File: src/rtl/load_store_unit.sv
// Load/store unit: one load or store per handshake onto a word-addressed, byte-enabled memory port; load data is extended for writeback.
// Latency: aligned access responds 2 cycles after accept, split access 3 cycles, rejected (faulting) request 1 cycle.
// Backpressure: req_ready is high only in IDLE; requests offered at other times are ignored and must be held by execute.
// Build option LSU_MISALIGNED_EN: when defined, accesses spanning two words are split into LO/HI word accesses;
// when undefined, every misaligned halfword/word access is rejected with rsp_fault.

module load_store_unit #(
    parameter int ADDR_W = 32
) (
    input  logic              clk,
    input  logic              rst,
    input  logic              req_valid,
    output logic              req_ready,
    input  logic              req_we,
    input  logic [2:0]        req_funct3,
    input  logic [ADDR_W-1:0] req_addr,
    input  logic [31:0]       req_wdata,
    output logic              rsp_valid,
    output logic [31:0]       rsp_rdata,
    output logic              rsp_fault,
    output logic              mem_en,
    output logic              mem_we,
    output logic [3:0]        mem_be,
    output logic [ADDR_W-3:0] mem_word_addr,
    output logic [31:0]       mem_wdata,
    input  logic [31:0]       mem_rdata
);

    typedef enum logic [1:0] {
        S_IDLE = 2'd0,
        S_LO   = 2'd1,
        S_HI   = 2'd2,
        S_DONE = 2'd3
    } state_t;

    state_t            state;

    // Request fields latched at accept
    logic              we_q;
    logic [2:0]        funct3_q;
    logic [ADDR_W-1:0] addr_q;
    logic [31:0]       wdata_q;
    logic              fault_q;
`ifdef LSU_MISALIGNED_EN
    logic              split_q;
    logic [31:0]       lo_word_q;
`endif

    // Decode of the incoming request
    logic              req_illegal;
    logic              req_fault;
`ifdef LSU_MISALIGNED_EN
    logic [2:0]        req_size;
    logic              req_split;
`else
    logic              req_misaligned;
`endif

    // Datapath helpers derived from the latched request
    logic [1:0]        off_q;
    logic [4:0]        off_bits;
    logic [3:0]        size_mask;
    logic [31:0]       ld_sh;
    logic [31:0]       ld_ext;

    assign off_q    = addr_q[1:0];
    assign off_bits = {off_q, 3'b000};

    // Classify the request on the input side: illegal width codes and (build-dependent) misalignment
    always_comb begin
        // 011 and 111 share funct3[1:0]=11; 110 is the remaining reserved load code
        req_illegal = (req_funct3[1:0] == 2'b11)
                   || (req_funct3[2] && req_funct3[1])
                   || (req_we && req_funct3[2]);
`ifdef LSU_MISALIGNED_EN
        case (req_funct3[1:0])
            2'b00:   req_size = 3'd1;
            2'b01:   req_size = 3'd2;
            default: req_size = 3'd4;
        endcase
        req_split = (({1'b0, req_addr[1:0]} + req_size) > 3'd4);
        req_fault = req_illegal;
`else
        req_misaligned = ((req_funct3[1:0] == 2'b01) && req_addr[0])
                      || ((req_funct3[1:0] == 2'b10) && (req_addr[1:0] != 2'b00));
        req_fault = req_illegal || req_misaligned;
`endif
    end

    // Sequencer: accept in IDLE, LO word access, optional HI word access, one-cycle DONE response
    always_ff @(posedge clk) begin
        if (rst) begin
            state    <= S_IDLE;
            we_q     <= 1'b0;
            funct3_q <= 3'b000;
            addr_q   <= '0;
            wdata_q  <= '0;
            fault_q  <= 1'b0;
`ifdef LSU_MISALIGNED_EN
            split_q   <= 1'b0;
            lo_word_q <= '0;
`endif
        end else begin
            case (state)
                S_IDLE: begin
                    if (req_valid) begin
                        we_q     <= req_we;
                        funct3_q <= req_funct3;
                        addr_q   <= req_addr;
                        wdata_q  <= req_wdata;
                        fault_q  <= req_fault;
`ifdef LSU_MISALIGNED_EN
                        split_q  <= req_split && !req_fault;
`endif
                        // A rejected request skips the memory entirely
                        state    <= req_fault ? S_DONE : S_LO;
                    end
                end
                S_LO: begin
`ifdef LSU_MISALIGNED_EN
                    state <= split_q ? S_HI : S_DONE;
`else
                    state <= S_DONE;
`endif
                end
`ifdef LSU_MISALIGNED_EN
                S_HI: begin
                    // Read data for the LO access arrives during HI
                    lo_word_q <= mem_rdata;
                    state     <= S_DONE;
                end
`endif
                S_DONE: begin
                    state <= S_IDLE;
                end
                default: begin
                    state <= S_IDLE;
                end
            endcase
        end
    end

    // Byte mask for the access width before lane shifting
    always_comb begin
        case (funct3_q[1:0])
            2'b00:   size_mask = 4'b0001;
            2'b01:   size_mask = 4'b0011;
            default: size_mask = 4'b1111;
        endcase
    end

    // Align load data: assemble the spanned bytes, shift to bit 0, then sign/zero extend
    always_comb begin
`ifdef LSU_MISALIGNED_EN
        if (split_q) begin
            ld_sh = 32'({mem_rdata, lo_word_q} >> off_bits);
        end else begin
            ld_sh = mem_rdata >> off_bits;
        end
`else
        ld_sh = mem_rdata >> off_bits;
`endif
        case (funct3_q)
            3'b000:  ld_ext = {{24{ld_sh[7]}}, ld_sh[7:0]};
            3'b001:  ld_ext = {{16{ld_sh[15]}}, ld_sh[15:0]};
            3'b100:  ld_ext = {24'h000000, ld_sh[7:0]};
            3'b101:  ld_ext = {16'h0000, ld_sh[15:0]};
            default: ld_ext = ld_sh;
        endcase
    end

    // Port outputs are decoded from the registered state and latched request only (plus mem_rdata in DONE)
    always_comb begin
        req_ready     = (state == S_IDLE);
        rsp_valid     = 1'b0;
        rsp_fault     = 1'b0;
        rsp_rdata     = '0;
        mem_en        = 1'b0;
        mem_we        = 1'b0;
        mem_be        = '0;
        mem_word_addr = '0;
        mem_wdata     = '0;
        case (state)
            S_LO: begin
                mem_en        = 1'b1;
                mem_we        = we_q;
                // Shift results keep the 4/32-bit operand width, dropping lanes that belong to HI
                mem_be        = size_mask << off_q;
                mem_word_addr = addr_q[ADDR_W-1:2];
                mem_wdata     = wdata_q << off_bits;
            end
`ifdef LSU_MISALIGNED_EN
            S_HI: begin
                mem_en        = 1'b1;
                mem_we        = we_q;
                // Remaining lanes of the access; off is never 0 on a split
                mem_be        = size_mask >> (3'd4 - {1'b0, off_q});
                mem_word_addr = addr_q[ADDR_W-1:2] + {{(ADDR_W-3){1'b0}}, 1'b1};
                mem_wdata     = wdata_q >> (6'd32 - {1'b0, off_bits});
            end
`endif
            S_DONE: begin
                rsp_valid = 1'b1;
                rsp_fault = fault_q;
                if (!fault_q && !we_q) begin
                    rsp_rdata = ld_ext;
                end
            end
            default: ;
        endcase
    end

endmodule

File: config.mk
export PLATFORM = ihp-sg13g2
export DESIGN_NAME = load_store_unit
export DESIGN_NICKNAME = d
export VERILOG_FILES = /design/src/rtl/load_store_unit.sv
export SDC_FILE = /design/constraint.sdc
export NUM_CORES = 1
export LEC_CHECK = 0
export BUFFER_PORTS_ARGS = -buffer_cell sg13g2_buf_4
export CAP_MARGIN = 20
export CORE_UTILIZATION = 45
export CTS_CLUSTER_DIAMETER = 40
export DETAILED_ROUTE_END_ITERATION = 12
export HOLD_SLACK_MARGIN = 0.08
export PLACE_DENSITY = 0.85
export SYNTH_ARGS = -nofsm -noshare
export SYNTH_HDL_FRONTEND = slang
export SYNTH_SLANG_ARGS = --single-unit
File: constraint.sdc
create_clock -name clk -period 2.85 [get_ports clk]
set_input_delay 0 -clock clk [delete_from_list [all_inputs] [get_ports clk]]
set_output_delay 0 -clock clk [all_outputs]
set_load 0.03 [all_outputs]
==> flow_metrics.py, run 1 <==
metrics = {
    "outcome": {
        "status": "complete, but fails checks",
        "violations": "fanout limit",
    },
    "synth": {
        "synth-simple-area-share": 0.271,
        "synth_top_area_frac": 0.426,
        "ys.flop_type": "dfrbpq_1",
        "ys_seq_area_frac": 0.426,
        "syn_area_per_cell_um2": 14.4,
        "synth_mux_area_frac": 0.0960,
        "synth.area.top_cells": "dfrbpq_1 43%, nand2_1 12%, a21oi_1 9.6%",
        "synth_comb_area_leader": "simple AND/OR/NAND/NOR gates",
        "synth_area_mm2": 0.00816,
        "ys_types": 27,
        "synth_compound_area_frac": 0.146,
        "ys_ff_latch": 71,
        "synth-xor-area-share": 0,
        "synth_area_leader_cell": "dfrbpq_1",
        "ys.warnings.count": 1,
        "syn_inst": 567,
    },
    "floorplanning": {
        "std_cell_rows": 35,
        "die_h_um": 170,
        "design.die.area_mm2": 0.0288,
        "n_tap_cell": 0,
        "start_util": 0.459,
        "core-area_mm2": 0.0178,
        "die_width_um": 170,
        "io_pins": 206,
    },
    "min_path": {
        "hp-class": "in -> reg",
    },
    "global_route": {
        "grt_busiest_layer": "Metal2",
        "overflow": 0,
        "grt_pass1_wl_mm": 39.0,
        "antenna_found_initial": 0,
        "grt_use_metal4": 0.00490,
        "grtUsageTotal": 0.119,
        "grt_pass1_vias": 5370,
        "grt_max_degree": 17,
        "use_metal2": 0.326,
        "grt_util_metal3": 0.165,
    },
    "setup_path": {
        "critPathRequiredTime_ps": 2850,
        "cp-start-kind": "flip-flop",
        "arrival_ps": 1830,
        "setup.worst_path.end_class": "output port",
        "cp_slowest_cell": "dfrbpq_1",
        "cpPeakStageDelay_ps": 240,
        "cp_top_family": "buffers and inverters",
        "crit_chain": "nand2b_1 -> inv_1 -> buf_1 -> buf_1 -> buf_1 -> and2_1 -> buf_4",
        "path_buf_inv": 5,
        "path_class": "reg -> out",
        "critPathMaxFanout": 8,
        "path_common_cell": "buf_1",
    },
    "pwr": {
        "pwr_density_cell_mw_per_mm2": 202,
        "p_leak_uw": 0.408,
        "peakVddDrop_uv": 2530,
    },
    "clock_network": {
        "path_clk_slew_ps": 30,
        "clk_latency_ps": 330,
        "cts_tree": "done",
        "cts_sinks": 71,
        "htree_levels": 4,
        "numCtsBuffers": 17,
        "cts-root-buf": "buf_4",
        "clockBufferDepth": 2,
    },
    "place": {
        "place.gp.congestion": 0.552,
        "hpwlAfterDp_mm": 19.3,
        "portBuffers": 205,
        "preCtsSetupSlack_ps": 1410,
    },
    "sta": {
        "post-route-period-util": 0.641,
        "finalHoldViolations": 0,
        "setup-violations-final": 0,
        "setup_ws_ps": 1020,
        "fin_setup_tns_ps": 0,
        "fmax_mhz": 548,
        "finalWorstPathRequiredPeriod_ps": 1830,
        "fanout_violations": 1,
        "rsz0062_at_grt": "no",
        "worst_pin_slew_ps": 303,
        "relSlewSlack": 0.879,
        "slew_viol_final": 0,
        "fin_skew_ps": 3.43,
    },
    "routing": {
        "drt-metal2-wl_mm": 13.7,
        "routed_wl_mm": 25.7,
        "wl_per_cell_um": 26.9,
        "vias": 5436,
        "dr_wl_metal3_mm": 10.4,
        "via_per_inst": 5.70,
        "dr.pass1.iters": 4,
        "wl_metal4_mm": 1.49,
        "ant_nets": 0,
        "drt-initial-drc-count": 408,
        "drc_errors": 0,
    },
    "cells_and_area": {
        "area_growth_syn_to_layout_pct": 62.9,
        "diodes": 0,
        "layout-drive-gt1-share": 0.238,
        "fin_nets": 1050,
    },
    "job": {
        "maxCapViolCount": 0,
    },
}
-- layout by cell type, fill, tap and decap left out --
cell | Yosys | final
buf_4 | 2 | 206
nand2_1 | 140 | 140
a21oi_1 | 86 | 86
dlygate4sd3_1 | 0 | 76
dfrbpq_1 | 71 | 71
tiehi | 1 | 71
buf_1 | 32 | 60
nor2_1 | 56 | 56
and2_1 | 50 | 50
mux2_1 | 39 | 39
nor3_1 | 18 | 18
a21o_1 | 16 | 16
buf_8 | 4 | 16
a22oi_1 | 15 | 15
inv_1 | 4 | 13
nand2b_1 | 4 | 4
nor2b_1 | 3 | 3
a221oi_1 | 2 | 2
nor4_2 | 2 | 2
mux4_1 | 2 | 2
o21ai_1 | 2 | 2
or2_1 | 1 | 1
nor2_2 | 1 | 1
nand2_2 | 1 | 1
or3_1 | 1 | 1
or2_2 | 1 | 1
nor4_1 | 1 | 1
-- final cells by class --
type	count	area, um^2
clock buffer	17	392
multi-input combinational	441	4190
inverter	4	21.8
timing repair buffer	341	4650
fill	757	4480
tie	71	515
sequential	71	3480
clock inverter	9	49.0
-- worst paths after layout --
check                endpoint  cells past startpoint       from  slack [ps]
min reg2reg         addr_q[6]                      2  addr_q[6]         300
max reg2reg        wdata_q[7]                      7   state[0]        1350
max          mem_word_addr[7]                      7   state[0]        1020
min                 addr_q[4]                      3        rst         220
-- flip-flops by register name (all words and copies together) (netlist names) --
signal    cells
state         2
addr_q       32
fault_q       1
funct3_q      3
wdata_q      32
we_q          1
-- repair_timing --
action	CTS	global route
setup buffers	0	0
resized for setup	0	0
hold buffers	76	0
endpoints found under the hold margin	71	0
-- stage by stage --
stage | utilization | std cells | cell area, um^2 | hold slack (ps) | power [uW]
floorplan | - | 637 | 8670 | 106 | 1710
global placement | 0.653 | 852 | 11600 | 167 | 1890
detailed placement | 0.653 | 852 | 11600 | 168 | 1900
CTS | 0.748 | 954 | 13300 | 187 | 2680
global route | 0.748 | 954 | 13300 | 199 | 2780
finish | 0.748 | 954 | 13300 | 215 | 2690
-- cell families after synthesis --
| kind of cell | count (synthesis) |
|---|---|
| mux | 41 |
| compound gates | 121 |
| simple gates | 279 |
| other cells | 1 |
| buf+inv | 54 |
| flops | 71 |
-- power breakdown --
part	internal [uW]	total [uW]	switching (uW)
clock	432	714	282
combinational	260	515	255
sequential	1430	1460	33.2
total	2120	2690	571
-- metal layers --
metal   part of all wire  up-vias
Metal1                 -     2649
Metal2              0.54     2566
Metal3              0.41      221
Metal4             0.058        0
Metal5                 0        -
-- cell usage after synthesis, types with 3 or more instances --
| cell type | number |
|---|---|
| and2_1 | 50 |
| nand2b_1 | 4 |
| dfrbpq_1 | 71 |
| buf_8 | 4 |
| buf_1 | 32 |
| mux2_1 | 39 |
| a21o_1 | 16 |
| a22oi_1 | 15 |
| nor3_1 | 18 |
| buf_2 | 12 |
| inv_1 | 4 |
| nand2_1 | 140 |
| nor2_1 | 56 |
| nor2b_1 | 3 |
| a21oi_1 | 86 |
-- tightest hold or removal path: cells and delay by family --
kind,cells,cell delay [ps]
AOI/OAI and AO/OA,1,40
buffers and inverters,2,480
No activity file was read; power rests on OpenSTA's default activity.
==> run 2: changes to the inputs <==
==> constraint.sdc (replaced) <==
create_clock -name clk -period 1.9 [get_ports clk]
set_input_delay 0 -clock clk [delete_from_list [all_inputs] [get_ports clk]]
set_output_delay 0 -clock clk [all_outputs]
set_load 0.03 [all_outputs]
==> run 2 against run 1 <==
The run still ends with fanout limit unresolved; worst setup slack got worse by 830 ps; global-route usage shrank 0.13 points; combinational power increased by 51%; clock power up 50%; sequential share of layout area shrank 0.16 points; wire length is 0.91% lower; via count shrank 0.46%; die area unchanged; power up 50%.
==> flow_metrics.py, run 2 (synthesis results as in run 1) <==
metrics = {
    "sta": {
        "fanout_violations": 1,
        "rsz0062_at_grt": "no",
        "fin_setup_tns_ps": 0,
        "post-route-period-util": 0.899,
        "finalWorstPathRequiredPeriod_ps": 1710,
        "fin_skew_ps": 4.77,
        "setup-violations-final": 0,
        "finalHoldViolations": 0,
        "worst_pin_slew_ps": 361,
        "slew_viol_final": 0,
        "relSlewSlack": 0.856,
        "fmax_mhz": 586,
    },
    "clock_network": {
        "cts-resized-gates": 0,
        "clockBufferDepth": 2,
        "cts_tree": "done",
        "numCtsBuffers": 17,
        "htree_levels": 4,
        "cts_setup_buffers": 0,
        "cts_sinks": 71,
        "cts_hold_buf": 80,
        "path_clk_slew_ps": 40,
        "clk_latency_ps": 320,
        "cts-root-buf": "buf_4",
    },
    "setup_path": {
        "arrival_ps": 1710,
        "reg2reg_slack_ps": 240,
        "r2r_end": "addr_q[16]",
        "cp-start-kind": "flip-flop",
        "rr_worst_depth": 7,
        "crit_chain": "nand2b_1 -> inv_1 -> buf_1 -> buf_1 -> buf_1 -> and2_1 -> buf_4",
        "rr_startpoint": "state[0]",
        "path_common_cell": "buf_1",
        "critPathRequiredTime_ps": 1900,
        "setup.worst_path.end_class": "output port",
        "cpPeakStageDelay_ps": 230,
        "path_depth": 7,
        "path_buf_inv": 5,
        "critPathMaxFanout": 8,
        "cp_slowest_cell": "dfrbpq_1",
        "path_class": "reg -> out",
        "cp_top_family": "buffers and inverters",
    },
    "floorplanning": {
        "die_h_um": 170,
        "core-area_mm2": 0.0178,
        "design.die.area_mm2": 0.0288,
        "io_pins": 206,
        "std_cell_rows": 35,
        "die_width_um": 170,
        "start_util": 0.459,
        "n_tap_cell": 0,
    },
    "cells_and_area": {
        "layout-drive-gt1-share": 0.236,
        "utilization": 0.752,
        "fin_nets": 1056,
        "diodes": 0,
        "final_cell_mix": "206 x buf_4, 140 x nand2_1, 86 x a21oi_1, 80 x dlygate4sd3_1",
        "fill_cells": 705,
        "final_common_cell": "buf_4",
        "final_cell_area_mm2": 0.0134,
        "area_growth_syn_to_layout_pct": 63.9,
        "reg_top3": "addr_q (32), wdata_q (32), funct3_q (3)",
    },
    "routing": {
        "drc_errors": 0,
        "drt-initial-drc-count": 360,
        "routed_wl_mm": 25.4,
        "via_per_inst": 5.64,
        "wl_per_cell_um": 26.5,
        "ant_nets": 0,
        "vias": 5411,
        "dr.pass1.iters": 4,
    },
    "job": {
        "maxCapViolCount": 0,
    },
    "place": {
        "place.gp.congestion": 0.537,
        "portBuffers": 205,
        "hpwlAfterDp_mm": 19.2,
        "placed_cell_area_mm2": 0.0116,
    },
    "min_path": {
        "hp-class": "in -> reg",
        "hp-start": "req_wdata[2]",
        "whs_endpoint": "wdata_q[2]",
        "hold_depth": 4,
    },
    "global_route": {
        "overflow": 0,
        "grt_max_degree": 17,
        "grt_pass1_wl_mm": 38.6,
        "grt_util_metal3": 0.164,
        "use_metal2": 0.320,
        "grt_pass1_vias": 5384,
        "grtUsageTotal": 0.118,
        "grt_busiest_layer": "Metal2",
        "antenna_found_initial": 0,
        "grt_use_metal4": 0.00633,
    },
    "outcome": {
        "violations": "fanout limit",
        "status": "complete, but fails checks",
    },
    "pwr": {
        "pwr_density_cell_mw_per_mm2": 302,
        "p_leak_uw": 0.417,
        "peakVddDrop_uv": 5310,
    },
}
-- run 2: cell count changes in the layout (fill, tap and decap cells not counted) --
cell           change
buf_1              +2
dlygate4sd3_1      +4
-- run 2: cell type report --
cell class	instances	area, um^2	area share
Sequential cell	71	3480	0.260
Timing Repair Buffer	347	4730	0.354
Clock buffer	17	392	0.0293
Multi-Input combinational cell	441	4190	0.313
Inverter	4	21.8	0.00163
Tie cell	71	515	0.0385
Clock inverter	9	49.0	0.00366
-- run 2: stage by stage --
stage / instances / worst slack, ps / total power (uW) / hold slack (ps)
after detailed placement: 854 / 559 / 2850 / 175
final: 960 / 192 / 4040 / 227
after floorplan: 637 / 736 / 2570 / 106
after global placement: 854 / 656 / 2830 / 170
after CTS: 960 / 210 / 4020 / 217
after global routing: 960 / 52.5 / 4180 / 213
-- run 2: worst max path at each step --
stage | start | to | slack [ps]
3_5_place_dp | state[0] | mem_word_addr[8] | 560
4_1_cts | state[0] | mem_word_addr[8] | 210
3_3_place_gp | state[0] | wdata_q[9] | 660
6_report | state[0] | mem_word_addr[2] | 190
5_1_grt | state[0] | mem_word_addr[2] | 50
2_1_floorplan | state[0] | wdata_q[17] | 740
-- run 2: tightest hold or removal path: cells and delay by family --
kind | cells | cell delay [ps]
buf+inv | 2 | 440
compound gates | 1 | 50
simple gates | 1 | 30
-- run 2: metal layers --
metal | vias up | wire length [um]
Metal5 | - | 48
Metal4 | 2 | 1540
Metal3 | 242 | 10200
Metal2 | 2509 | 13700
Metal1 | 2658 | -
-- run 2: report_power, final --
group          total (uW)  internal [uW]  switching [uW]
Combinational         778            397             381
Clock                1070            647             422
Sequential           2190           2140            47.8
==> run 3: changes to the inputs <==
--- a/config.mk
+++ b/config.mk
@@ -5,13 +5,14 @@
 export SDC_FILE = /design/constraint.sdc
 export NUM_CORES = 1
 export LEC_CHECK = 0
+export ABC_AREA = 1
 export BUFFER_PORTS_ARGS = -buffer_cell sg13g2_buf_4
 export CAP_MARGIN = 20
 export CORE_UTILIZATION = 45
 export CTS_CLUSTER_DIAMETER = 40
 export DETAILED_ROUTE_END_ITERATION = 12
 export HOLD_SLACK_MARGIN = 0.08
-export PLACE_DENSITY = 0.85
+export PLACE_DENSITY = 0.84
 export SYNTH_ARGS = -nofsm -noshare
 export SYNTH_HDL_FRONTEND = slang
 export SYNTH_SLANG_ARGS = --single-unit
==> run 3 against run 2 <==
The flow still finishes with violations (fanout limit); register-to-register slack improved by 230 ps; power increased by 9.1%; first-iteration DRC count decreased by 1.7%; critical path depth increased by 2; global-route usage decreased by 0.51 points; die area increased by 1.3%; worst setup slack improved by 38 ps; critical endpoint is now rsp_rdata[13]; largest cell class unchanged.
==> flow_metrics.py, run 3 <==
metrics = {
    "outcome": {
        "status": "complete, but fails checks",
        "violations": "fanout limit",
    },
    "synth": {
        "synth_top_area_frac": 0.419,
        "synth_area_mm2": 0.00829,
        "ys.warnings.count": 1,
        "synth_area_leader_cell": "dfrbpq_1",
        "ys_ff_latch": 71,
        "synth_commonest_cells": "140 x o21ai_1, 95 x a21oi_1, 81 x inv_1",
        "syn_area_per_cell_um2": 13.0,
        "synth.area.top_cells": "dfrbpq_1 42%, o21ai_1 15%, a21oi_1 10%",
        "syn_inst": 640,
        "ys_types": 23,
        "ys_seq_area_frac": 0.419,
        "synth_most_common_cell": "o21ai_1",
        "ys.flop_type": "dfrbpq_1",
    },
    "cells_and_area": {
        "layout-drive-gt1-share": 0.238,
        "final_common_cell": "buf_4",
        "final_cell_mix": "206 x buf_4, 140 x o21ai_1, 95 x a21oi_1, 90 x inv_1, 77 x nand2_1",
        "area_growth_syn_to_layout_pct": 62.3,
        "fin_nets": 1135,
        "reg_top3": "addr_q (32), wdata_q (32), funct3_q (3)",
        "fin_cells": 1039,
        "diodes": 0,
    },
    "sta": {
        "finalWorstPathRequiredPeriod_ps": 1670,
        "post-route-period-util": 0.879,
        "relSlewSlack": 0.824,
        "setup_ws_ps": 230,
        "holdWs_ps": 108,
        "slew_viol_final": 0,
        "fanout_violations": 1,
        "finalHoldViolations": 0,
        "fin_skew_ps": 3.32,
        "rsz0062_at_grt": "no",
        "fin_setup_tns_ps": 0,
        "setup-violations-final": 0,
        "worst_pin_slew_ps": 441,
        "fmax_mhz": 599,
    },
    "place": {
        "hpwlAfterDp_mm": 18.3,
        "portBuffers": 205,
        "dp_cells": 941,
        "preCtsSetupSlack_ps": 494,
        "place.gp.congestion": 0.565,
    },
    "setup_path": {
        "setup.worst_path.end_class": "output port",
        "critPathMaxFanout": 8,
        "cp-start-kind": "flip-flop",
        "cp-startpoint": "addr_q[0]",
        "path_class": "reg -> out",
        "rr_startpoint": "state[1]",
        "critPathRequiredTime_ps": 1900,
        "arrival_ps": 1670,
    },
    "pwr": {
        "p_leak_uw": 0.400,
        "total_power_uw": 4400,
        "pwr_density_cell_mw_per_mm2": 327,
        "peakVddDrop_uv": 6130,
    },
    "routing": {
        "ant_nets": 0,
        "routed_wl_mm": 24.5,
        "drc_errors": 0,
        "drt-initial-drc-count": 354,
        "wl_per_cell_um": 23.6,
        "dr.pass1.iters": 4,
        "via_per_inst": 5.36,
        "vias": 5567,
    },
    "global_route": {
        "antenna_found_initial": 0,
        "overflow": 0,
        "grt_max_degree": 17,
        "grt_pass1_vias": 5420,
        "grtUsageTotal": 0.113,
        "grt_pass1_wl_mm": 37.3,
    },
    "floorplanning": {
        "core-area_mm2": 0.0179,
        "die_h_um": 171,
        "n_tap_cell": 0,
        "design.die.area_mm2": 0.0292,
        "start_util": 0.463,
        "io_pins": 206,
        "std_cell_rows": 35,
        "die_width_um": 171,
    },
    "clock_network": {
        "cts-root-buf": "buf_4",
        "clk_latency_ps": 320,
        "path_clk_slew_ps": 30,
        "htree_levels": 4,
        "cts_sinks": 71,
        "numCtsBuffers": 17,
        "clockBufferDepth": 2,
        "cts_tree": "done",
        "cts_setup_buffers": 0,
    },
    "min_path": {
        "hp-class": "in -> reg",
        "hp-start": "req_valid",
    },
    "job": {
        "maxCapViolCount": 0,
    },
}
## run 3: cell count changes after synthesis, moves of 11 or more
cell / change
o21ai_1: +138
inv_1: +77
nand2_1: -63
and2_1: -50
mux2_1: -32
nor2b_1: +23
a21o_1: -16
a22oi_1: -15
nor3_1: -12
buf_1: -11
## run 3: worst paths after layout
| kind | slack [ps] | to | cells after the start |
|---|---|---|---|
| worst max register to register | 470 | wdata_q[20] | 7 |
| worst min-delay path | 110 | addr_q[22] | 4 |
| worst min register to register | 290 | addr_q[6] | 2 |
| worst max-delay path | 230 | rsp_rdata[13] | 9 |
## run 3: stage by stage
step                 util  instance area [um^2]
floorplan               -                  8800
global placement    0.661                 11800
detailed placement  0.661                 11800
CTS                 0.751                 13500
global route        0.751                 13500
finish              0.751                 13500
## run 3: layout make-up
| type | instances | area, um^2 |
|---|---|---|
| Multi-Input combinational cell | 435 | 3840 |
| Sequential cell | 71 | 3480 |
| Clock buffer | 17 | 392 |
| Inverter | 86 | 499 |
| Clock inverter | 9 | 49.0 |
| Timing Repair Buffer | 350 | 4680 |
| Fill cell | 811 | 4450 |
| Tie cell | 71 | 515 |
## run 3: power by group
part           switching, uW  internal [uW]
Clock                    411            647
Combinational            606            473
Sequential              48.1           2220
Total                   1060           3340
## run 3: worst max-delay path: stages, from the launching register on
cell	delay, ps
dfrbpq_2	250
buf_1	140
buf_1	150
buf_1	190
buf_1	190
nand2_1	70
o21ai_1	50
o21ai_1	70
a21oi_1	90
buf_4	140
## run 3: cells by family after synthesis
group                  after synthesis  share of synthesized area
multiplexers                         7                     0.0153
AND/OR/NAND/NOR                    192                      0.189
other                                1                   0.000875
flip-flops                          71                      0.419
AO/OA/AOI/OAI                      236                      0.259
buffers and inverters              133                      0.117
## run 3: repair_timing
action | 4_1_cts | 5_1_grt
gates resized for setup | 0 | 1
endpoints found under the hold margin | 71 | 0
setup endpoints to repair | 0 | 2
hold buffers | 72 | 0
## run 3: layer usage
layer / GRT usage / wire, um
Metal3: 0.151 / 9370
Metal2: 0.316 / 13900
Metal5: 0 / 0
Metal4: 0.00297 / 1250
